This run uses the ASAP7 PDK with modified .lib files. The gates' delay, capacitance and power values were changed, so the results differ from those of the original ASAP7. The other PDK files (.lef, .gds, wire RC) are unchanged.

[config.mk]
export PLATFORM = asap7
export DESIGN_NAME = cmp_minmax_tracker
export DESIGN_NICKNAME = d
export VERILOG_FILES = /design/src/rtl/cmp_minmax_tracker.sv
export SDC_FILE = /design/constraint.sdc
export NUM_CORES = 1
export LEC_CHECK = 0
export ABC_CLOCK_PERIOD_IN_PS = 415
export BC_NLDM_LIB_FILES = /design/modified/asap7sc7p5t_AO_RVT_FF_nldm_211120.lib /design/modified/asap7sc7p5t_INVBUF_RVT_FF_nldm_220122.lib /design/modified/asap7sc7p5t_OA_RVT_FF_nldm_211120.lib /design/modified/asap7sc7p5t_SIMPLE_RVT_FF_nldm_211120.lib /design/modified/asap7sc7p5t_SEQ_RVT_FF_nldm_220123.lib
export BUFFER_PORTS_ARGS = -buffer_cell BUFx2_ASAP7_75t_R
export CAP_MARGIN = 20
export CORE_ASPECT_RATIO = 0.9
export CORE_MARGIN = 0.75
export CORE_UTILIZATION = 45
export CORNER = BC
export CTS_CLUSTER_SIZE = 12
export DETAILED_ROUTE_END_ITERATION = 16
export PLACE_DENSITY = 0.68
export SYNTH_ARGS = -nofsm -noshare
export SYNTH_HDL_FRONTEND = slang
export SYNTH_SLANG_ARGS = --single-unit
[constraint.sdc]
# times in ps, capacitances in fF
create_clock -name clk -period 415 [get_ports clk]
set_clock_uncertainty 5 [all_clocks]
set_input_delay 41.5 -clock clk [delete_from_list [all_inputs] [get_ports clk]]
set_output_delay 41.5 -clock clk [all_outputs]
set_load 5 [all_outputs]
[src/rtl/cmp_minmax_tracker.sv]
// Windowed min/max tracker: folds WINDOW unsigned samples into max, min and a
// tie count, then holds the result until the consumer acknowledges it.
//
//   state  | meaning
//   -------+-----------------------------------------------
//   EMPTY  | no sample yet in the current window
//   TRACK  | window in progress
//   REPORT | result held, input stalled until result_ack
module cmp_minmax_tracker #(
  parameter int WIDTH  = 4,
  parameter int WINDOW = 4,
  parameter int CNT_W  = 8
) (
  input  logic             clk,
  input  logic             rst,
  input  logic             clear,
  input  logic             in_valid,
  output logic             in_ready,
  input  logic [WIDTH-1:0] in_data,
  output logic             result_valid,
  input  logic             result_ack,
  output logic [WIDTH-1:0] max_val,
  output logic [WIDTH-1:0] min_val,
  output logic [CNT_W-1:0] tie_cnt,
  output logic [CNT_W-1:0] sample_cnt
);

  generate
    if ((WINDOW < 1) || (WINDOW > (2 ** CNT_W) - 1)) begin : g_bad_window
      $error("cmp_minmax_tracker: WINDOW must lie in 1 .. 2**CNT_W-1");
    end
  endgenerate

  typedef enum logic [1:0] {
    EMPTY  = 2'd0,
    TRACK  = 2'd1,
    REPORT = 2'd2
  } state_t;

  state_t           r_state;
  logic [WIDTH-1:0] r_max;
  logic [WIDTH-1:0] r_min;
  logic [CNT_W-1:0] r_tie;
  logic [CNT_W-1:0] r_cnt;
  logic             r_valid;

  // Subtract-based compare: the extra top bit is the borrow, so a<b shows up
  // as borrow and the all-zero / all-one codes never wrap.
  logic [WIDTH:0]   w_diff_max;
  logic [WIDTH:0]   w_diff_min;
  logic             w_gt_max;
  logic             w_eq_max;
  logic             w_lt_min;
  logic [CNT_W-1:0] w_cnt_inc;

  assign w_diff_max = {1'b0, in_data} - {1'b0, r_max};
  assign w_diff_min = {1'b0, in_data} - {1'b0, r_min};
  assign w_eq_max   = (w_diff_max == '0);
  assign w_gt_max   = !w_diff_max[WIDTH] && !w_eq_max;
  assign w_lt_min   = w_diff_min[WIDTH] && (w_diff_min != '0);
  assign w_cnt_inc  = r_cnt + CNT_W'(1);

  assign in_ready     = (r_state != REPORT);
  assign result_valid = r_valid;
  assign max_val      = r_max;
  assign min_val      = r_min;
  assign tie_cnt      = r_tie;
  assign sample_cnt   = r_cnt;

  always_ff @(posedge clk) begin
    if (rst) begin
      r_state <= EMPTY;
      r_max   <= '0;
      r_min   <= '0;
      r_tie   <= '0;
      r_cnt   <= '0;
      r_valid <= 1'b0;
    end else if (clear) begin
      // max/min are left as-is; the next first accept overwrites them anyway
      r_state <= EMPTY;
      r_tie   <= '0;
      r_cnt   <= '0;
      r_valid <= 1'b0;
    end else begin
      case (r_state)
        EMPTY: begin
          if (in_valid) begin
            r_max <= in_data;
            r_min <= in_data;
            r_tie <= '0;
            r_cnt <= CNT_W'(1);
            if (WINDOW == 1) begin
              r_state <= REPORT;
              r_valid <= 1'b1;
            end else begin
              r_state <= TRACK;
            end
          end
        end
        TRACK: begin
          if (in_valid) begin
            if (w_gt_max) r_max <= in_data;
            if (w_lt_min) r_min <= in_data;
            if (w_eq_max) r_tie <= r_tie + CNT_W'(1);
            r_cnt <= w_cnt_inc;
            if (w_cnt_inc == CNT_W'(WINDOW)) begin
              r_state <= REPORT;
              r_valid <= 1'b1;
            end
          end
        end
        REPORT: begin
          if (result_ack) begin
            r_state <= EMPTY;
            r_valid <= 1'b0;
          end
        end
        default: begin
          r_state <= EMPTY;
          r_valid <= 1'b0;
        end
      endcase
    end
  end

endmodule

[asap7_excerpts/config.mk]
# From asap7/config.mk (excerpt)
# The design's config.mk overrides what is set with ?=.
export DONT_USE_CELLS          = *x1p*_ASAP7* *xp*_ASAP7*
export DONT_USE_CELLS          += SDF* ICG*
export IO_PLACER_H             ?= M4
export IO_PLACER_V             ?= M5
export PLACE_DENSITY ?= 0.60
export MIN_ROUTING_LAYER       ?= M2
export MIN_CLK_ROUTING_LAYER   ?= M4
export MAX_ROUTING_LAYER       ?= M7
[asap7_excerpts/tech.lef]
# From asap7/lef/asap7_tech_1x_201209.lef (excerpt)
LAYER M1
  TYPE ROUTING ;
  DIRECTION VERTICAL ;
  PITCH 0.036 ;
  WIDTH 0.018 ;
END M1
LAYER M2
  TYPE ROUTING ;
  DIRECTION HORIZONTAL ;
  WIDTH 0.018 ;
  PITCH 0.045 0.036 ;
END M2
LAYER M3
  TYPE ROUTING ;
  DIRECTION VERTICAL ;
  PITCH 0.036 ;
  WIDTH 0.018 ;
END M3
LAYER M4
  TYPE ROUTING ;
  DIRECTION HORIZONTAL ;
  PITCH 0.048 ;
  WIDTH 0.024 ;
END M4
LAYER M5
  TYPE ROUTING ;
  DIRECTION VERTICAL ;
  PITCH 0.048 ;
  WIDTH 0.024 ;
END M5
LAYER M6
  TYPE ROUTING ;
  DIRECTION HORIZONTAL ;
  PITCH 0.064 ;
  WIDTH 0.032 ;
END M6
LAYER M7
  TYPE ROUTING ;
  DIRECTION VERTICAL ;
  PITCH 0.064 ;
  WIDTH 0.032 ;
  TYPE ROUTING ;
  DIRECTION VERTICAL ;
END M7
# From asap7/lef/asap7sc7p5t_28_R_1x_220121a.lef (excerpt)
SITE asap7sc7p5t
  CLASS CORE ;
  SIZE 0.054 BY 0.270 ;
END asap7sc7p5t
[asap7_excerpts/setRC.tcl]
# From asap7/setRC.tcl (excerpt)
# kohm/um and fF/um, for estimates until the routed wires are extracted.
set_layer_rc -layer M2 -resistance 4.62311E-02 -capacitance 1.84542E-01
set_layer_rc -layer M3 -resistance 3.63251E-02 -capacitance 1.53955E-01
set_layer_rc -layer M4 -resistance 2.03083E-02 -capacitance 1.89434E-01
set_layer_rc -layer M5 -resistance 1.93005E-02 -capacitance 1.71593E-01
set_layer_rc -layer M6 -resistance 1.18619E-02 -capacitance 1.76146E-01
set_layer_rc -layer M7 -resistance 1.25311E-02 -capacitance 1.47030E-01
set_wire_rc -signal -resistance 3.23151E-02 -capacitance 1.73323E-01
set_wire_rc -clock -resistance 5.13971E-02 -capacitance 1.44549E-01
[asap7_excerpts/modified/cells.lib]
/* Modified .lib (not the original ASAP7 values) */
/* An excerpt, not the whole library; the values are the modified ones that the flow read. It holds,
   for a selection of cell families, the type with the most total area after synthesis (run 1). It
   also covers part of the worst setup path after layout (run 1). Some of that path's arcs have
   their delay table, with only the index points near the path's slews and loads. Of an arc's
   conditions, only those that set its delay on the path are kept. The other tables are samples, cut
   to their first index points. Units and nominal conditions, the same in each file, are given once.
   Everything else is left out. */
/* /design/modified/asap7sc7p5t_AO_RVT_FF_nldm_211120.lib (modified) */
library (asap7sc7p5t_AO_RVT_FF_nldm_211120) {
  delay_model : table_lookup;
  capacitive_load_unit (1,ff);
  leakage_power_unit : "1pW";
  time_unit : "1ps";
  voltage_unit : "1V";
  nom_voltage : 0.77;
  lu_table_template (delay_template_7x7_x1) {
    variable_1 : input_net_transition;
    variable_2 : total_output_net_capacitance;
  }
  cell (AO21x1_ASAP7_75t_R) {
    area : 0.08748;
    leakage_power () {
      value : 60.6912;
    }
    pin (Y) {
      direction : output;
      function : "(A1 * A2) + (B)";
      timing () {
        related_pin : "A1";
        timing_sense : positive_unate;
        timing_type : combinational;
        cell_rise (delay_template_7x7_x1) {
          index_1 ("5, 10, 20");
          index_2 ("0.72, 1.44");
          values ( \
            "11.3211, 13.4096", \
            "12.1272, 14.2191", \
            "13.4618, 15.592" \
          );
        }
      }
    }
    pin (A1) {
      direction : input;
      capacitance : 0.545607;
      rise_capacitance : 0.545607;
      fall_capacitance : 0.538205;
    }
    pin (A2) {
      direction : input;
      capacitance : 0.558072;
      rise_capacitance : 0.558072;
      fall_capacitance : 0.557921;
    }
    pin (B) {
      direction : input;
      capacitance : 0.558327;
      rise_capacitance : 0.5516;
      fall_capacitance : 0.558327;
    }
  }
}
/* /design/modified/asap7sc7p5t_INVBUF_RVT_FF_nldm_220122.lib (modified) */
library (asap7sc7p5t_INVBUF_RVT_FF_nldm_211120) {
  lu_table_template (delay_template_7x7_x1) {
    variable_1 : input_net_transition;
    variable_2 : total_output_net_capacitance;
  }
  power_lut_template (power_template_7x7_x1) {
    variable_1 : input_transition_time;
    variable_2 : total_output_net_capacitance;
  }
  cell (BUFx2_ASAP7_75t_R) {
    area : 0.0729;
    leakage_power () {
      value : 52.1872;
    }
    pin (Y) {
      direction : output;
      function : "A";
      timing () {
        related_pin : "A";
        timing_sense : positive_unate;
        timing_type : combinational;
        cell_rise (delay_template_7x7_x1) {
          index_1 ("5, 10, 20");
          index_2 ("1.44, 2.88");
          values ( \
            "12.063, 14.2371", \
            "13.5125, 15.681", \
            "16.0812, 18.2362" \
          );
        }
      }
    }
    pin (A) {
      direction : input;
      capacitance : 0.478945;
      rise_capacitance : 0.478945;
      fall_capacitance : 0.478666;
    }
  }
  cell (INVx1_ASAP7_75t_R) {
    area : 0.04374;
    leakage_power () {
      value : 16.6343;
    }
    pin (Y) {
      direction : output;
      function : "!A";
      timing () {
        related_pin : "A";
        timing_sense : negative_unate;
        timing_type : combinational;
        cell_rise (delay_template_7x7_x1) {
          index_1 ("5, 10, 20");
          index_2 ("0.72, 1.44");
          values ( \
            "5.81731, 8.02926", \
            "7.47277, 9.91282", \
            "9.81556, 13.0567" \
          );
        }
      }
      internal_power () {
        related_pin : "A";
        rise_power (power_template_7x7_x1) {
          index_1 ("5, 10");
          index_2 ("0.72, 1.44");
          values ( \
            "0.118647, 0.122195", \
            "0.114236, 0.116372" \
          );
        }
      }
    }
    pin (A) {
      direction : input;
      capacitance : 0.45809;
      rise_capacitance : 0.458064;
      fall_capacitance : 0.45809;
    }
  }
}
/* /design/modified/asap7sc7p5t_OA_RVT_FF_nldm_211120.lib (modified) */
library (asap7sc7p5t_OA_RVT_FF_nldm_211120) {
  lu_table_template (delay_template_7x7_x1) {
    variable_1 : input_net_transition;
    variable_2 : total_output_net_capacitance;
  }
  power_lut_template (power_template_7x7_x1) {
    variable_1 : input_transition_time;
    variable_2 : total_output_net_capacitance;
  }
  cell (OA211x2_ASAP7_75t_R) {
    area : 0.11664;
    leakage_power () {
      value : 51.6389;
    }
    pin (Y) {
      direction : output;
      function : "(A1 * B * C) + (A2 * B * C)";
      internal_power () {
        related_pin : "C";
        when : "(!A1 * A2 * B)";
        rise_power (power_template_7x7_x1) {
          index_1 ("5, 10");
          index_2 ("1.44, 2.88");
          values ( \
            "0.215265, 0.220893", \
            "0.213269, 0.218706" \
          );
        }
      }
    }
    pin (A1) {
      direction : input;
      capacitance : 0.459991;
      rise_capacitance : 0.456143;
      fall_capacitance : 0.459991;
    }
    pin (A2) {
      direction : input;
      capacitance : 0.484856;
      rise_capacitance : 0.484557;
      fall_capacitance : 0.484856;
    }
    pin (B) {
      direction : input;
      capacitance : 0.371464;
      rise_capacitance : 0.371464;
      fall_capacitance : 0.365747;
    }
    pin (C) {
      direction : input;
      capacitance : 0.380172;
      rise_capacitance : 0.380172;
      fall_capacitance : 0.373271;
    }
  }
  cell (OAI21x1_ASAP7_75t_R) {
    area : 0.11664;
    pin (Y) {
      direction : output;
      function : "(!A1 * !A2) + (!B)";
      timing () {
        related_pin : "A2";
        timing_sense : negative_unate;
        timing_type : combinational;
        cell_fall (delay_template_7x7_x1) {
          index_1 ("10, 20, 40");
          index_2 ("5.76, 11.52");
          values ( \
            "19.2354, 31.9626", \
            "21.4886, 34.2236", \
            "25.3379, 38.7987" \
          );
        }
      }
      timing () {
        related_pin : "B";
        timing_sense : negative_unate;
        timing_type : combinational;
        when : "(!A1 * A2)";
        cell_rise (delay_template_7x7_x1) {
          index_1 ("10, 20");
          index_2 ("0.72, 1.44, 2.88");
          values ( \
            "6.4051, 7.85603, 10.2586", \
            "8.33522, 10.3087, 13.4478" \
          );
        }
      }
    }
    pin (A1) {
      direction : input;
      capacitance : 1.05333;
      rise_capacitance : 1.05333;
      fall_capacitance : 1.04118;
    }
    pin (A2) {
      direction : input;
      capacitance : 0.917082;
      rise_capacitance : 0.915968;
      fall_capacitance : 0.917082;
    }
    pin (B) {
      direction : input;
      capacitance : 1.17206;
      rise_capacitance : 1.17153;
      fall_capacitance : 1.17206;
    }
  }
}
/* /design/modified/asap7sc7p5t_SIMPLE_RVT_FF_nldm_211120.lib (modified) */
library (asap7sc7p5t_SIMPLE_RVT_FF_nldm_250407) {
  lu_table_template (delay_template_7x7) {
    variable_1 : input_net_transition;
    variable_2 : total_output_net_capacitance;
  }
  cell (AND2x2_ASAP7_75t_R) {
    area : 0.08748;
    cell_leakage_power : 41.1253;
    leakage_power () {
      value : 41.1253;
    }
    pin (Y) {
      direction : output;
      function : "(A * B)";
    }
    pin (A) {
      direction : input;
      capacitance : 0.51463;
      rise_capacitance : 0.51463;
      fall_capacitance : 0.504355;
    }
    pin (B) {
      direction : input;
      capacitance : 0.52508;
      rise_capacitance : 0.524286;
      fall_capacitance : 0.52508;
    }
  }
  cell (AND5x1_ASAP7_75t_R) {
    area : 0.11664;
    pin (Y) {
      direction : output;
      function : "(A * B * C * D * E)";
      timing () {
        related_pin : "C";
        timing_sense : positive_unate;
        timing_type : combinational;
        cell_rise (delay_template_7x7) {
          index_1 ("10, 20, 40");
          index_2 ("5.76, 11.52");
          values ( \
            "36.0184, 49.3917", \
            "37.3299, 50.6969", \
            "39.7265, 53.1388" \
          );
        }
      }
    }
    pin (A) {
      direction : input;
      capacitance : 0.514861;
      rise_capacitance : 0.513162;
      fall_capacitance : 0.514861;
    }
    pin (B) {
      direction : input;
      capacitance : 0.474145;
      rise_capacitance : 0.474145;
      fall_capacitance : 0.464926;
    }
    pin (C) {
      direction : input;
      capacitance : 0.47286;
      rise_capacitance : 0.47286;
      fall_capacitance : 0.462819;
    }
    pin (D) {
      direction : input;
      capacitance : 0.472567;
      rise_capacitance : 0.472567;
      fall_capacitance : 0.461975;
    }
    pin (E) {
      direction : input;
      capacitance : 0.509969;
      rise_capacitance : 0.509969;
      fall_capacitance : 0.498586;
    }
  }
  cell (MAJx2_ASAP7_75t_R) {
    area : 0.13122;
    cell_leakage_power : 96.6396;
    leakage_power () {
      value : 96.6396;
    }
    pin (Y) {
      direction : output;
      function : "(A * B) + (A * C) + (B * C)";
      timing () {
        related_pin : "A";
        timing_sense : positive_unate;
        timing_type : combinational;
        cell_rise (delay_template_7x7) {
          index_1 ("5, 10");
          index_2 ("1.44, 2.88");
          values ( \
            "12.2244, 14.1157", \
            "13.2869, 15.1752" \
          );
        }
      }
    }
    pin (A) {
      direction : input;
      capacitance : 0.554475;
      rise_capacitance : 0.554475;
      fall_capacitance : 0.554218;
    }
    pin (B) {
      direction : input;
      capacitance : 1.05059;
      rise_capacitance : 1.04131;
      fall_capacitance : 1.05059;
    }
    pin (C) {
      direction : input;
      capacitance : 0.90473;
      rise_capacitance : 0.902588;
      fall_capacitance : 0.90473;
    }
  }
  cell (NAND2x1_ASAP7_75t_R) {
    area : 0.08748;
    cell_leakage_power : 54.0369;
    leakage_power () {
      value : 54.0369;
    }
    pin (Y) {
      direction : output;
      function : "(!A) + (!B)";
      timing () {
        related_pin : "A";
        timing_sense : negative_unate;
        timing_type : combinational;
        cell_rise (delay_template_7x7) {
          index_1 ("5, 10");
          index_2 ("0.72, 1.44, 2.88");
          values ( \
            "6.20395, 7.80576, 10.9194", \
            "7.51518, 9.12656, 12.2614" \
          );
        }
      }
    }
    pin (A) {
      direction : input;
      capacitance : 0.841604;
      rise_capacitance : 0.841604;
      fall_capacitance : 0.815342;
    }
    pin (B) {
      direction : input;
      capacitance : 0.842829;
      rise_capacitance : 0.841573;
      fall_capacitance : 0.842829;
    }
  }
  cell (NOR2x1_ASAP7_75t_R) {
    area : 0.08748;
    cell_leakage_power : 23.8539;
    leakage_power () {
      value : 23.8539;
    }
    pin (Y) {
      direction : output;
      function : "(!A * !B)";
      timing () {
        related_pin : "A";
        timing_sense : negative_unate;
        timing_type : combinational;
        cell_rise (delay_template_7x7) {
          index_1 ("5, 10");
          index_2 ("0.72, 1.44, 2.88");
          values ( \
            "7.2763, 9.30214, 13.2644", \
            "8.58328, 10.6738, 14.6559" \
          );
        }
      }
    }
    pin (A) {
      direction : input;
      capacitance : 0.904235;
      rise_capacitance : 0.873783;
      fall_capacitance : 0.904235;
    }
    pin (B) {
      direction : input;
      capacitance : 0.916478;
      rise_capacitance : 0.916478;
      fall_capacitance : 0.914851;
    }
  }
  cell (OR3x1_ASAP7_75t_R) {
    area : 0.08748;
    cell_leakage_power : 43.684;
    leakage_power () {
      value : 43.684;
    }
    pin (Y) {
      direction : output;
      function : "(A) + (B) + (C)";
    }
    pin (A) {
      direction : input;
      capacitance : 0.549104;
      rise_capacitance : 0.549104;
      fall_capacitance : 0.548072;
    }
    pin (B) {
      direction : input;
      capacitance : 0.515077;
      rise_capacitance : 0.505226;
      fall_capacitance : 0.515077;
    }
    pin (C) {
      direction : input;
      capacitance : 0.542865;
      rise_capacitance : 0.531857;
      fall_capacitance : 0.542865;
    }
  }
  cell (OR5x1_ASAP7_75t_R) {
    area : 0.11664;
    pin (Y) {
      direction : output;
      function : "(A) + (B) + (C) + (D) + (E)";
      timing () {
        related_pin : "D";
        timing_sense : positive_unate;
        timing_type : combinational;
        cell_fall (delay_template_7x7) {
          index_1 ("40, 80");
          index_2 ("0.72, 1.44");
          values ( \
            "30.9333, 33.6579", \
            "34.1771, 36.9861" \
          );
        }
      }
    }
    pin (A) {
      direction : input;
      capacitance : 0.476566;
      rise_capacitance : 0.476566;
      fall_capacitance : 0.474966;
    }
    pin (B) {
      direction : input;
      capacitance : 0.438882;
      rise_capacitance : 0.429311;
      fall_capacitance : 0.438882;
    }
    pin (C) {
      direction : input;
      capacitance : 0.437198;
      rise_capacitance : 0.427163;
      fall_capacitance : 0.437198;
    }
    pin (D) {
      direction : input;
      capacitance : 0.437539;
      rise_capacitance : 0.426724;
      fall_capacitance : 0.437539;
    }
    pin (E) {
      direction : input;
      capacitance : 0.471785;
      rise_capacitance : 0.460281;
      fall_capacitance : 0.471785;
    }
  }
  cell (XOR2x1_ASAP7_75t_R) {
    area : 0.17496;
    pin (Y) {
      direction : output;
      function : "(A * !B) + (!A * B)";
      timing () {
        related_pin : "B";
        timing_sense : positive_unate;
        timing_type : combinational;
        when : "!A";
        cell_rise (delay_template_7x7) {
          index_1 ("20, 40");
          index_2 ("0.72, 1.44");
          values ( \
            "18.8742, 21.136", \
            "22.1697, 24.4139" \
          );
        }
      }
    }
    pin (A) {
      direction : input;
      capacitance : 1.36036;
      rise_capacitance : 1.36036;
      fall_capacitance : 1.35016;
    }
    pin (B) {
      direction : input;
      capacitance : 1.35754;
      rise_capacitance : 1.35754;
      fall_capacitance : 1.30842;
    }
  }
  cell (XOR2x2_ASAP7_75t_R) {
    area : 0.16038;
    cell_leakage_power : 105.672;
    leakage_power () {
      value : 105.672;
    }
    pin (Y) {
      direction : output;
      function : "(A * !B) + (!A * B)";
    }
    pin (A) {
      direction : input;
      capacitance : 0.796661;
      rise_capacitance : 0.734975;
      fall_capacitance : 0.796661;
    }
    pin (B) {
      direction : input;
      capacitance : 0.865392;
      rise_capacitance : 0.865392;
      fall_capacitance : 0.86016;
    }
  }
}
/* /design/modified/asap7sc7p5t_SEQ_RVT_FF_nldm_220123.lib (modified) */
library (asap7sc7p5t_SEQ_RVT_FF_nldm_220123) {
  lu_table_template (delay_template_7x7) {
    variable_1 : input_net_transition;
    variable_2 : total_output_net_capacitance;
  }
  power_lut_template (passive_power_template_7x1) {
    variable_1 : input_transition_time;
  }
  cell (DFFHQNx1_ASAP7_75t_R) {
    area : 0.2916;
    leakage_power () {
      value : 60.2792;
    }
    pin (QN) {
      direction : output;
      function : "IQN";
      timing () {
        related_pin : "CLK";
        timing_sense : non_unate;
        timing_type : rising_edge;
        cell_rise (delay_template_7x7) {
          index_1 ("20, 40");
          index_2 ("2.88, 5.76, 11.52");
          values ( \
            "28.9358, 34.5891, 44.4824", \
            "31.236, 36.8886, 46.7818" \
          );
        }
      }
    }
    pin (CLK) {
      direction : input;
      capacitance : 0.443708;
      rise_capacitance : 0.439832;
      fall_capacitance : 0.443708;
      internal_power () {
        when : "(!D * !QN)";
        fall_power (passive_power_template_7x1) {
          index_1 ("5, 10");
          values ( \
            "0.883225, 0.876096" \
          );
        }
      }
    }
    pin (D) {
      direction : input;
      capacitance : 0.528147;
      rise_capacitance : 0.528147;
      fall_capacitance : 0.526368;
    }
    ff (IQN,IQNN) {
      clocked_on : "CLK";
      next_state : "!D";
    }
  }
}
# results with the modified .lib
After elaboration in Yosys (flattened, before gate mapping)
Index checks and enable logic that the tools add are counted.
{"block": "totals", "in_bits": 9, "n_memories": 0, "mem_bits_ro": 0, "mem_bits_rw": 0, "elab_cells": 61, "out_inout_bits": 26, "register_bits": 27, "latch_bits": 0}
{"block": "classes", "n_reduce_logical": 15, "mux": 23, "bitwise_logic": 2, "shifts": 0, "n_mul": 0, "div": 0, "eq_ne": 11, "addsub": 4, "order_cmp": 0}
{"cell": "two-way mux 8 bit", "count": 5}
{"cell": "one-hot mux 8 bit (2 select lines)", "count": 2}
{"cell": "two-way mux 4 bit", "count": 5}
{"cell": "adder 8 x 1 -> 8 bit, second input constant", "count": 2}
{"cell": "inequality test 2 bit, second input constant", "count": 8}
{"cell": "one-hot mux 4 bit (2 select lines)", "count": 2}
{"cell": "AND reduction 4 bit", "count": 3}
{"cell": "AND reduction 5 bit", "count": 2}
{"cell": "subtractor 4 x 4 -> 5 bit", "count": 2}
{"cell": "equality test 8 x 3 -> 1 bit, second input constant", "count": 1}
{"cell": "two-way mux 2 bit", "count": 4}
{"cell": "one-hot mux 2 bit (3 select lines)", "count": 1}
{"cell": "zero test 5 bit", "count": 1}
{"cell": "nonzero test 5 bit", "count": 1}
{"cell": "two-way mux 1 bit", "count": 3}
{"cell": "one-hot mux 1 bit (3 select lines)", "count": 1}
{"cell": "AND reduction 3 bit", "count": 1}
{"cell": "equality test 2 x 1 -> 1 bit, second input constant", "count": 1}
{"cell": "equality test 2 bit, second input constant", "count": 1}
{"cell": "logical AND 1 bit", "count": 2}
{"cell": "zero test 1 bit", "count": 2}
{"cell": "zero test 2 bit", "count": 1}
{"cell": "inverter 1 bit", "count": 2}
{"cell": "nonzero test 2 bit", "count": 1}
{"cell": "OR reduction 2 bit", "count": 1}

Longest topological paths before layout
Gate-level depths: netlist (run 1).
{"block": "logic_depth", "word_depth": 7, "ltp_mapped": 8, "mapped_depth_nobuf": 6}

Worst setup path after synthesis (run 1)
Ideal clock, no wire load.
{"block": "synth_timing", "path_type": "input -> register", "start": "input in_data[1]", "end": "register r_tie[6] (netlist: tie_cnt[6])", "t_arrival_ps": 180.4, "path_buffers": 2, "cell_stages": 8, "setup_ps": 9.4, "required_time_ps": 400.6, "path_slack_ps": 220.2, "path_cell_list": "BUFx3 -> OA31x2 -> OR3x1 -> AND5x1 -> OAI21x1 -> BUFx6f -> OR5x1 -> AOI21x1"}
{"block": "synth_between", "elab_chain_len": 4}
{"item": "start, declared", "line": "19", "rtl": "input logic [WIDTH-1:0] in_data,"}
{"item": "subtractor 4 x 4 -> 5 bit", "line": "56", "rtl": "assign w_diff_max = {1'b0, in_data} - {1'b0, r_max};"}
{"item": "zero test 5 bit", "line": "58", "rtl": "assign w_eq_max = (w_diff_max == '0);"}
{"item": "inequality test 2 bit (no source line)"}
{"item": "AND reduction 4 bit (no source line)"}
{"item": "end signal, assigned", "line": "104", "rtl": "if (w_eq_max) r_tie <= r_tie + CNT_W'(1);"}
{"item": "end, declared", "line": "43", "rtl": "logic [CNT_W-1:0] r_tie;"}
Every way passes these cells.
A chain may end at the register's enable or synchronous reset.

Worst setup path after layout (run 1)
{"block": "layout_timing", "start": "register r_max[3] (netlist: max_val[3])", "end": "register r_tie[7] (netlist: tie_cnt[7])"}
{"block": "layout_between", "elab_chain_len": 4}
{"item": "start, declared", "line": "41", "rtl": "logic [WIDTH-1:0] r_max;"}
{"item": "start signal, assigned", "line": "88", "rtl": "r_max <= in_data;"}
{"item": "start signal, assigned", "line": "102", "rtl": "if (w_gt_max) r_max <= in_data;"}
{"item": "subtractor 4 x 4 -> 5 bit", "line": "56"}
{"item": "zero test 5 bit", "line": "58"}
{"item": "inequality test 2 bit (no source line)"}
{"item": "AND reduction 4 bit (no source line)"}
Every way passes these cells.

The excerpt's cells in the synthesized netlist (run 1)
{"lib_cell": "DFFHQNx1", "count": 27, "area_um2": 7.873}
{"lib_cell": "OA211x2", "count": 15, "area_um2": 1.750}
{"lib_cell": "OAI21x1", "count": 13, "area_um2": 1.516}
{"lib_cell": "INVx1", "count": 31, "area_um2": 1.356}
{"lib_cell": "BUFx2", "count": 15, "area_um2": 1.094}
{"lib_cell": "AND2x2", "count": 11, "area_um2": 0.962}
{"lib_cell": "OR3x1", "count": 10, "area_um2": 0.875}
{"lib_cell": "NAND2x1", "count": 9, "area_um2": 0.787}
{"lib_cell": "NOR2x1", "count": 8, "area_um2": 0.700}
{"lib_cell": "OR5x1", "count": 6, "area_um2": 0.700}
{"lib_cell": "AO21x1", "count": 7, "area_um2": 0.612}
{"lib_cell": "MAJx2", "count": 4, "area_um2": 0.525}
{"lib_cell": "XOR2x2", "count": 2, "area_um2": 0.321}
{"lib_cell": "XOR2x1", "count": 1, "area_um2": 0.175}
{"lib_cell": "AND5x1", "count": 1, "area_um2": 0.117}
{"lib_cell": "other types (16)", "count": 39, "area_um2": 4.359}
{"lib_cell": "all cells", "count": 199, "area_um2": 23.722}

Worst setup path after layout (run 1), arc by arc
Extracted parasitics: loads include the wires, and delays are computed at the effective capacitance, not at the whole load.
{"block": "layout_path_start", "path_type": "register -> register", "launch_clock_arrival_ps": 33.4}
{"lib_cell": "DFFHQNx1", "pins": "CLK->QN", "edges": "rise->rise", "input_wire_delay_ps": 0.0, "input_slew_ps": 28.1, "fanout": 6, "load_fF": 5.21, "arc_delay_ps": 34.1}
{"lib_cell": "XOR2x1", "pins": "B->Y", "edges": "rise->rise", "input_wire_delay_ps": 0.7, "input_slew_ps": 25.3, "fanout": 1, "load_fF": 1.39, "arc_delay_ps": 21.8}
{"lib_cell": "XNOR2x1", "pins": "B->Y", "edges": "rise->rise", "input_wire_delay_ps": 0.1, "input_slew_ps": 17.3, "fanout": 1, "load_fF": 0.55, "arc_delay_ps": 18.3}
{"lib_cell": "AND5x1", "pins": "C->Y", "edges": "rise->rise", "input_wire_delay_ps": 0.0, "input_slew_ps": 12.6, "fanout": 2, "load_fF": 1.67, "arc_delay_ps": 26.8}
{"lib_cell": "OAI21x1", "pins": "A2->Y", "edges": "rise->fall", "input_wire_delay_ps": 0.1, "input_slew_ps": 14.6, "fanout": 13, "load_fF": 10.61, "arc_delay_ps": 29.8}
{"lib_cell": "OR5x1", "pins": "D->Y", "edges": "fall->fall", "input_wire_delay_ps": 2.0, "input_slew_ps": 61.9, "fanout": 1, "load_fF": 1.20, "arc_delay_ps": 34.5}
{"lib_cell": "OAI21x1", "pins": "B->Y", "edges": "fall->rise", "input_wire_delay_ps": 0.0, "input_slew_ps": 12.3, "fanout": 1, "load_fF": 0.75, "arc_delay_ps": 6.9}
{"block": "layout_capture", "t_arrival_ps": 208.8, "required_time_ps": 436.6, "path_slack_ps": 227.8}

# results with the modified .lib
==> results.md, run 1 <==
* Post-Syn Area at 23.7 um^2
* Slowest stage delay, CP at 35 ps
* Hold crit path type: register to register
* Fraction of final layout cells sized beyond drive strength 1 at 41.1%
* Flops & latches, synth at 27
* Antenna diode count at 0
* Routability-driven placement congestion ratio at 0.524
* Clock sinks at 27
* Crit path capture type: register
* DR WL/cell at 1.52 um
* Final Cycle Share at 45.1%
* Routed wire length at 408 um
* Sw Pwr at 0.0530 mW
* Setup CP Type: register to register
* Ys Warns at 1
* FP Rows at 25
* Top_reg_cell synth: DFFHQNx1
* Simple-Gate Fraction of Synth Area at 24.6%
* Status: completed
* Kind of cell adding the most delay to the critical path: simple AND/OR/NAND/NOR gates
* Max-slew violations at 0
* Post-CTS Hold Buffers at 0
* Compound-Gate Fraction of Synth Area at 24.6%
* ANT nets after route at 0
* Starting Density at 46.2%
* Worst Reg2Reg Path Length in Cells at 6
* Syn Inst Count at 199
* Combinational power share at 19.4%
* Overflow after GRT at 0
* Crit path depth at 6
* Final hold violation count at 0
* Internal power at 0.150 mW
* Sw frac at 26.1%
* R2R Setup Slk at 228 ps
* Tmin final at 187 ps
* CP Launch Type: register
* Hold path cells at 1
* Clock share of power at 17.7%
* Clk buf depth at 2
* Root Driver: BUFx2
* Buf+Inv Stages, Crit Path at 0
* Largest net degree at the start of global routing at 16
* Die ar. at 76.8 um^2
* Footprint of the multi-input gates at 13.0 um^2
* Max-cap viol count at 0
* Synth cell types at 31
* Synth top cells by count: INVx1 (31), DFFHQNx1 (27), BUFx2 (15), OA211x2 (15), OAI21x1 (13)
* RSZ-0062 raised after global routing: false
* Slew @ Worst Pin at 78.8 ps
* Vias in the first global route at 1590
* Fill cell count at 296
* H-tree depth at 1
* Syn Nets at 208
* IO Pins at 35
* All-Layer GR Usage at 6.80%
* DR iter-0 viols at 39
* Area Growth Syn to Fin at 11.7%
* Via density at 6.25
* Detail Placement HPWL at 316 um
* Main combinational cell family by area after synthesis: simple AND/OR/NAND/NOR gates
* Mean post-synth cell area at 0.119 um^2
* Cell taking the most area after synthesis: DFFHQNx1
* Post-CTS setup buffers at 0
* Count leader, synth: INVx1
* Reg area at 7.87 um^2
* Register share of total power at 62.8%
* Sum of negative setup slack at 0 ps
* CTS tree: done
* Hold endpoint: tie_cnt[7]
* CP Max Fanout at 13
* Hold Crit Start: tie_cnt[7]
* First drt pass iteration count at 3
* Setup violations, final at 0
* Crit Reg-Reg Endpoint: tie_cnt[7]
* Adder-Cell Fraction of Synth Area at 2.21%
* WP data arrival at 209 ps
* Clk pin slew, worst setup/hold paths at 32 ps
* Core Util, Final at 51.6%
* Seq/Total Area, Yosys at 33.2%
* Max-slew headroom at 75.4%
* Most frequent CP cell: OAI21x1
* XOR/XNOR Fraction of Synth Area at 3.50%
* Critical Path, Cell by Cell: XOR2x1 -> XNOR2x1 -> AND5x1 -> OAI21x1 -> OR5x1 -> OAI21x1
* Post_cts resized at 0
* Worst Path Required at 437 ps
* Slowest stage cell, crit path: OR5x1
* Cell area power density at 7660 nW/um^2
* Nets at 229
* FFs w/ async S/R, synth at 0%
* Top post-synthesis cells by area: DFFHQNx1 (33%), OA211x2 (7.4%), OAI21x1 (6.4%), INVx1 (5.7%), BUFx2 (4.6%)
* First-pass GRT wire length at 678 um
* Routed vias at 1681
* # DRC at 0
* Placeable Area at 51.4 um^2
* Input/output buffers at 34
* Clock latency on the worst-skew pair at 36 ps
* Num CTS Buffers at 3
* Highest Clock Rate at 5.34 GHz
* Peak VDD IR at 0.00160 V
* Leakage at 8.55 nW
* RR Startpoint: max_val[3]
* Die Wd at 9.15 um
* Die span in y at 8.39 um
* Top-area cell type share of the netlist area at 33.2%
cells by family (layout without fill, tap and decap cells):
logic type	count (synthesis)	after routing
xor gates and xnor gates	5	5
and+or+nand+nor	63	63
AOI/OAI and AO/OA	51	51
DFF	27	27
adders and majority gates	4	4
buffers and inverters	49	69
state kept, by name, summed over array words and instances, names as in the netlist:
signal,count
min_val,4
sample_cnt,8
result_valid,1
tie_cnt,8
max_val,4
r_state,2
power groups by stage:
stage          sequential, mW  combinational, mW  clock [mW]
3_5_place_dp            0.132             0.0395           0
2_1_floorplan           0.131             0.0360           0
5_1_grt                 0.128             0.0416      0.0387
6_report                0.128             0.0395      0.0360
3_3_place_gp            0.132             0.0394           0
4_1_cts                 0.127             0.0396      0.0363
metrics by stage:
step / area (um^2) / setup WS (ps) / power, mW / hold WS [ps] / std cells
2_1_floorplan: 23.7 / 220 / 0.167 / 17.5 / 199
3_3_place_gp: 26.2 / 201 / 0.171 / 18.0 / 265
3_5_place_dp: 26.2 / 199 / 0.172 / 18.4 / 265
4_1_cts: 26.5 / 225 / 0.203 / 19.1 / 269
5_1_grt: 26.5 / 220 / 0.208 / 19.9 / 269
6_report: 26.5 / 228 / 0.203 / 19.3 / 269
cell usage in the layout, fill, tap and decap left out, types with 2 or more instances in the layout:
master     n
AO21x1     7
AND3x1     7
NOR2x1     8
OA211x2   15
AOI211x1   2
OR4x1      3
OR3x1     10
OR5x1      6
OAI21x1   13
MAJx2      4
XOR2x2     2
INVx1     31
DFFHQNx1  27
AND2x2    11
AOI21x1    2
NAND2x1    9
OR2x2      5
BUFx2     37
OA21x2    10
worst register-to-register path, stage by stage (launching register included):
cell and delay [ps]:
DFFHQNx1 34, XOR2x1 23, XNOR2x1 18, AND5x1 27, OAI21x1 30, OR5x1 37, OAI21x1 7
worst max-delay path by stage:
| stage | from | to | slack, ps |
|---|---|---|---|
| finish | max_val[3] | tie_cnt[7] | 228 |
| global route | max_val[3] | tie_cnt[6] | 220 |
| CTS | max_val[3] | tie_cnt[6] | 225 |
| detailed placement | in_data[2] | tie_cnt[2] | 199 |
| global placement | in_data[2] | tie_cnt[2] | 201 |
| floorplan | in_data[1] | tie_cnt[6] | 220 |
routing by layer:
metal	wire, um	track usage (%)	vias up
M1	-	-	707
M2	178	15.9	885
M3	187	12.7	65
M4	24	1.97	24
M5	17	2.43	0
M6	0	0	0
M7	0	0	-
cell type report:
| cell class | instances | area share, % |
|---|---|---|
| Clock buffer | 3 | 0.825 |
| Clock inverter | 1 | 0.275 |
| Inverter | 31 | 5.12 |
| Multi-Input combinational cell | 123 | 49.2 |
| Sequential cell | 27 | 29.7 |
| Tap cell | 50 | 5.50 |
| Timing Repair Buffer | 34 | 9.35 |
(Power assumes the default switching activity.)
==> run 2, diff against run 1 <==
--- a/config.mk
+++ b/config.mk
@@ -5,7 +5,7 @@
 export SDC_FILE = /design/constraint.sdc
 export NUM_CORES = 1
 export LEC_CHECK = 0
-export ABC_CLOCK_PERIOD_IN_PS = 415
+export ABC_CLOCK_PERIOD_IN_PS = 150
 export BC_NLDM_LIB_FILES = /design/modified/asap7sc7p5t_AO_RVT_FF_nldm_211120.lib /design/modified/asap7sc7p5t_INVBUF_RVT_FF_nldm_220122.lib /design/modified/asap7sc7p5t_OA_RVT_FF_nldm_211120.lib /design/modified/asap7sc7p5t_SIMPLE_RVT_FF_nldm_211120.lib /design/modified/asap7sc7p5t_SEQ_RVT_FF_nldm_220123.lib
 export BUFFER_PORTS_ARGS = -buffer_cell BUFx2_ASAP7_75t_R
 export CAP_MARGIN = 20
@@ -15,7 +15,7 @@
 export CORNER = BC
 export CTS_CLUSTER_SIZE = 12
 export DETAILED_ROUTE_END_ITERATION = 16
-export PLACE_DENSITY = 0.68
+export PLACE_DENSITY = 0.71
 export SYNTH_ARGS = -nofsm -noshare
 export SYNTH_HDL_FRONTEND = slang
 export SYNTH_SLANG_ARGS = --single-unit
==> constraint.sdc (replaced) <==
# times in ps, capacitances in fF
create_clock -name clk -period 150 [get_ports clk]
set_clock_uncertainty 5 [all_clocks]
set_input_delay 15 -clock clk [delete_from_list [all_inputs] [get_ports clk]]
set_output_delay 15 -clock clk [all_outputs]
set_load 5 [all_outputs]
# results with the modified .lib
==> results.md, run 2 (synthesized netlist as in run 1, its figures left out) <==
* Kind of cell adding the most delay to the critical path: compound AO/OA/AOI/OAI gates
* RR Startpoint: max_val[2]
* Leakage at 10.3 nW
* First drt pass iteration count at 4
* Commonest cells after routing, fill and taps aside: BUFx2 (39), INVx1 (30), DFFHQNx1 (26)
* Max-slew headroom at 89.0%
* Clk pin slew, worst setup/hold paths at 33 ps
* Clock sinks at 27
* Root Driver: BUFx2
* Hold Crit Start: result_ack
* Worst Path Required at 180 ps
* Clock latency on the worst-skew pair at 36 ps
* Most frequent CP cell: OAI21x1
* DR iter-0 viols at 23
* Core Util, Final at 57.0%
* Routed wire length at 427 um
* Clk buf depth at 2
* Tmin final at 168 ps
* WP data arrival at 198 ps
* Antenna diode count at 0
* Setup violations, final at 11
* FP Rows at 25
* Starting Density at 46.2%
* Register share of total power at 53.7%
* CTS tree: done
* Most common cell after layout, fill and taps aside: BUFx2
* Peak VDD IR at 0.00476 V
* Internal power at 0.491 mW
* Slew @ Worst Pin at 35.1 ps
* All-Layer GR Usage at 7.05%
* Crit path capture type: register
* DR WL/cell at 1.45 um
* Sw Pwr at 0.156 mW
* Die ar. at 76.8 um^2
* Fraction of final layout cells sized beyond drive strength 1 at 48.2%
* Die Wd at 9.15 um
* Status: finished with violations
* Hold crit path type: input port to register
* Routability-driven placement congestion ratio at 0.525
* Final Cycle Share at 112%
* Buf+Inv Stages, Crit Path at 1
* Final cell count without fillers at 295
* ANT nets after route at 0
* CP Launch Type: register
* Max-cap viol count at 0
* RSZ-0062 raised after global routing: true
* H-tree depth at 1
* Slowest stage cell, crit path: XNOR2x2
* Max-slew violations at 0
* Clock share of power at 25.4%
* Via density at 6.36
* Detail Placement HPWL at 329 um
* Post-Place Cells at 287
* Total power at 0.648 mW
* Placeable Area at 51.4 um^2
* Input/output buffers at 34
* Vias in the first global route at 1799
* # DRC at 0
* Setup CP Type: register to register
* Violated checks: negative setup slack
* Critical Path, Cell by Cell: XNOR2x2 -> OR3x1 -> AND5x1 -> OAI21x1 -> BUFx6f -> OAI21x1 -> OA211x2
* Sw frac at 24.1%
* Final setup margin at -18.3 ps
* Num CTS Buffers at 3
* First-pass GRT wire length at 709 um
* Nets at 255
* IO Pins at 35
* Cell area power density at 22100 nW/um^2
* CP Max Fanout at 6
* Critical Path Start: max_val[2]
* Routed vias at 1876
* Area Growth Syn to Fin at 23.6%
* Overflow after GRT at 0
* Largest net degree at the start of global routing at 17
* Slowest stage delay, CP at 31 ps
* Combinational power share at 20.8%
* Die span in y at 8.39 um
* Final hold violation count at 0
* Highest Clock Rate at 5.94 GHz
-- run 2: cell types whose count changed in the layout (fill, tap and decap cells not counted), sizes merged --
| cell | previous run | this run |
|---|---|---|
| BUF | 37 | 64 |
| INV | 32 | 31 |
-- run 2: power groups by stage --
stage               Combinational [mW]  Clock, mW  Sequential [mW]
finish                           0.135      0.165            0.348
detailed placement               0.132          0            0.361
global placement                 0.131          0            0.361
CTS                              0.135      0.165            0.348
global route                     0.142      0.172            0.349
floorplan                        0.102          0            0.363
-- run 2: worst min-delay path, delay by kind of cell --
kind,cells,cell delay [ps]
compound gates,2,17
buf+inv,1,9
simple gates,1,9
-- run 2: final cells by class --
cell class              count  area [um^2]
fillers                   298         22.1
multi-input cells         123         13.1
flip-flops and latches     27         7.89
repair buffers             60         4.84
well taps                  50         1.46
inverters                  31         1.37
clock buffers               4        0.656
-- run 2: what timing repair did --
action,in CTS,in global routing
hold buffers,1,0
gates resized for setup,0,0
setup endpoints to repair,7,11
hold endpoints to repair,2,0
cloned,1,0
pin swaps,5,8
setup buffers,2,0
-- run 2: worst paths after layout --
path	end	slack [ps]	depth (start not counted)
hold / removal	result_valid	1	4
setup / recovery	tie_cnt[4]	-18	7
setup reg to reg	tie_cnt[4]	-18	7
hold reg to reg	tie_cnt[7]	19	1
-- run 2: stage by stage --
stage | hold slack, ps | setup WS, ps | setup TNS [ps] | area (um^2)
final | 1.08 | -18.3 | -140 | 29.3
after global routing | 1.54 | -24.1 | -206 | 29.3
after global placement | 18.2 | -20.3 | -190 | 28.3
after CTS | 1.63 | -16.6 | -136 | 29.3
after detailed placement | 18.4 | -22.3 | -210 | 28.3
after floorplan | 17.5 | -21.3 | -229 | 23.9
-- run 2: routing by layer --
layer / GRT usage, % / routed length [um] / vias to the layer above
M5: 2.95 / 17 / 0
M4: 1.87 / 39 / 24
M3: 13.8 / 197 / 114
M6: 0 / 0 / 0
M1: - / - / 760
M7: 0 / 0 / -
M2: 15.5 / 172 / 978
==> run 3, diff against run 2 <==
==> config.mk (replaced) <==
export PLATFORM = asap7
export DESIGN_NAME = cmp_minmax_tracker
export DESIGN_NICKNAME = d
export VERILOG_FILES = /design/src/rtl/cmp_minmax_tracker.sv
export SDC_FILE = /design/constraint.sdc
export NUM_CORES = 1
export LEC_CHECK = 0
export ABC_CLOCK_PERIOD_IN_PS = 202
export BC_NLDM_LIB_FILES = /design/modified/asap7sc7p5t_AO_RVT_FF_nldm_211120.lib /design/modified/asap7sc7p5t_INVBUF_RVT_FF_nldm_220122.lib /design/modified/asap7sc7p5t_OA_RVT_FF_nldm_211120.lib /design/modified/asap7sc7p5t_SIMPLE_RVT_FF_nldm_211120.lib /design/modified/asap7sc7p5t_SEQ_RVT_FF_nldm_220123.lib
export BUFFER_PORTS_ARGS = -buffer_cell BUFx2_ASAP7_75t_R
export CAP_MARGIN = 20
export CORE_ASPECT_RATIO = 1.75
export CORE_MARGIN = 0.75
export CORE_UTILIZATION = 45
export CORNER = BC
export CTS_CLUSTER_SIZE = 12
export DETAILED_ROUTE_END_ITERATION = 16
export PLACE_DENSITY = 0.68
export REMOVE_ABC_BUFFERS = 1
export SYNTH_ARGS = -nofsm -noshare
export SYNTH_HDL_FRONTEND = slang
export SYNTH_SLANG_ARGS = --single-unit
==> constraint.sdc (replaced) <==
# times in ps, capacitances in fF
create_clock -name clk -period 202 [get_ports clk]
set_clock_uncertainty 5 [all_clocks]
set_input_delay 20.2 -clock clk [delete_from_list [all_inputs] [get_ports clk]]
set_output_delay 20.2 -clock clk [all_outputs]
set_load 5 [all_outputs]
# results with the modified .lib
==> results.md, run 3 (synthesized netlist as in run 1, its figures left out) <==
* Crit path capture type: register
* Status: completed
* Die Wd at 6.99 um
* Most common cell after layout, fill and taps aside: BUFx2
* Starting Density at 46.0%
* CTS tree: done
* Routed wire length at 419 um
* H-tree depth at 1
* IO Pins at 35
* Internal power at 0.309 mW
* Num CTS Buffers at 3
* Register share of total power at 62.6%
* Input/output buffers at 34
* Post-CTS setup buffers at 0
* Setup violations, final at 0
* Nets at 232
* Max-cap viol count at 0
* First drt pass iteration count at 3
* Clk pin slew, worst setup/hold paths at 29 ps
* Slew @ Worst Pin at 61.3 ps
* Routability-driven placement congestion ratio at 0.545
* All-Layer GR Usage at 6.97%
* # DRC at 0
* Vias in the first global route at 1678
* CP Launch Type: register
* Detail Placement HPWL at 335 um
* Worst Path Required at 227 ps
* Cell area power density at 15200 nW/um^2
* Root Driver: BUFx2
* Sum of negative setup slack at 0 ps
* Slowest stage delay, CP at 32 ps
* Via density at 5.84
* Routed vias at 1704
* Post-Place Cells at 288
* Tmin final at 172 ps
* Core Util, Final at 53.1%
* Placeable Area at 51.5 um^2
* Fraction of final layout cells sized beyond drive strength 1 at 41.4%
* Leakage at 8.75 nW
* Slowest stage cell, crit path: DFFHQNx1
* Overflow after GRT at 0
* Highest Clock Rate at 5.81 GHz
* Final hold violation count at 0
* Critical Path, Cell by Cell: OA31x2 -> OAI21x1 -> AND5x1 -> OAI21x1 -> BUFx6f -> OR5x1 -> AOI21x1
* Clock latency on the worst-skew pair at 33 ps
* Max-slew headroom at 80.9%
* Clock share of power at 16.8%
* First-pass GRT wire length at 723 um
* Combinational power share at 20.6%
* Sw Pwr at 0.107 mW
* Commonest cells after routing, fill and taps aside: BUFx2 (37), INVx1 (32), DFFHQNx1 (27)
* Final Cycle Share at 85.2%
* WP data arrival at 197 ps
* Final cell count without fillers at 292
* Setup CP Type: register to register
* Area Growth Syn to Fin at 15.4%
* Max-slew violations at 0
* Most frequent CP cell: OAI21x1
* M4 routed WL at 22 um
* Sw frac at 25.7%
* M3 routed wirelength at 218 um
* Clock sinks at 27
* FP Rows at 35
* RSZ-0062 raised after global routing: false
* Hold crit path type: input port to register
* DR WL/cell at 1.43 um
* Post_cts resized at 0
* Peak VDD IR at 0.00718 V
* ANT nets after route at 0
* CP Max Fanout at 13
* Die ar. at 77.6 um^2
* Clk buf depth at 2
* DRT M2 WL at 165 um
* Die span in y at 11.1 um
* Post-CTS Hold Buffers at 0
* DR iter-0 viols at 31
* Largest net degree at the start of global routing at 15
* Antenna diode count at 0
[run 3: cell types whose count changed in the layout (fill, tap and decap cells not counted), sizes merged]
cell / change
BUF: -24
INV: +1
[run 3: metrics by stage]
step           setup slack [ps]  hold slack (ps)  total power [mW]  instance area (um^2)
2_1_floorplan              22.1             17.5             0.336                  22.3
3_3_place_gp               20.4             18.0             0.355                  27.1
3_5_place_dp               18.6             18.2             0.355                  27.1
4_1_cts                    31.4             5.24             0.417                  27.4
5_1_grt                    24.5             5.65             0.427                  27.4
6_report                   29.9             6.23             0.415                  27.4
[run 3: worst max-delay path, delay by kind of cell, from the launching register on]
family	cells	cell delay, ps
compound gates	4	55
buf+inv	1	17
flops	1	32
simple gates	2	56
[run 3: power groups by stage]
stage               Clock [mW]  Sequential [mW]  Combinational, mW
floorplan                    0            0.270             0.0657
global placement             0            0.269             0.0859
detailed placement           0            0.269             0.0860
CTS                     0.0713            0.260             0.0862
global route            0.0758            0.261             0.0900
finish                  0.0698            0.260             0.0856
[run 3: area by class of cell]
| class | count | area, um^2 |
|---|---|---|
| Sequential cell | 27 | 7.87 |
| Multi-Input combinational cell | 123 | 13.0 |
| Timing Repair Buffer | 37 | 2.80 |
| Clock buffer | 3 | 0.219 |
| Clock inverter | 1 | 0.0437 |
| Tap cell | 70 | 2.04 |
| Fill cell | 297 | 24.2 |
| Inverter | 31 | 1.36 |
[run 3: path summary, 6_finish.rpt]
path,slack [ps],start,endpoint,cells after the start
hold reg to reg,19,result_valid,result_valid,1
setup / recovery,30,max_val[1],tie_cnt[6],7
hold / removal,6,rst,sample_cnt[7],3
setup reg to reg,30,max_val[1],tie_cnt[6],7
[run 3: layer usage]
layer | up-vias | part of all wire (%) | global-route usage [%]
M5 | 0 | 3.1 | 2.04
M6 | 0 | 0 | 0
M4 | 15 | 5.3 | 2.10
M2 | 920 | 39 | 14.4
M3 | 57 | 52 | 15.1
M1 | 712 | - | -
M7 | - | 0 | 0
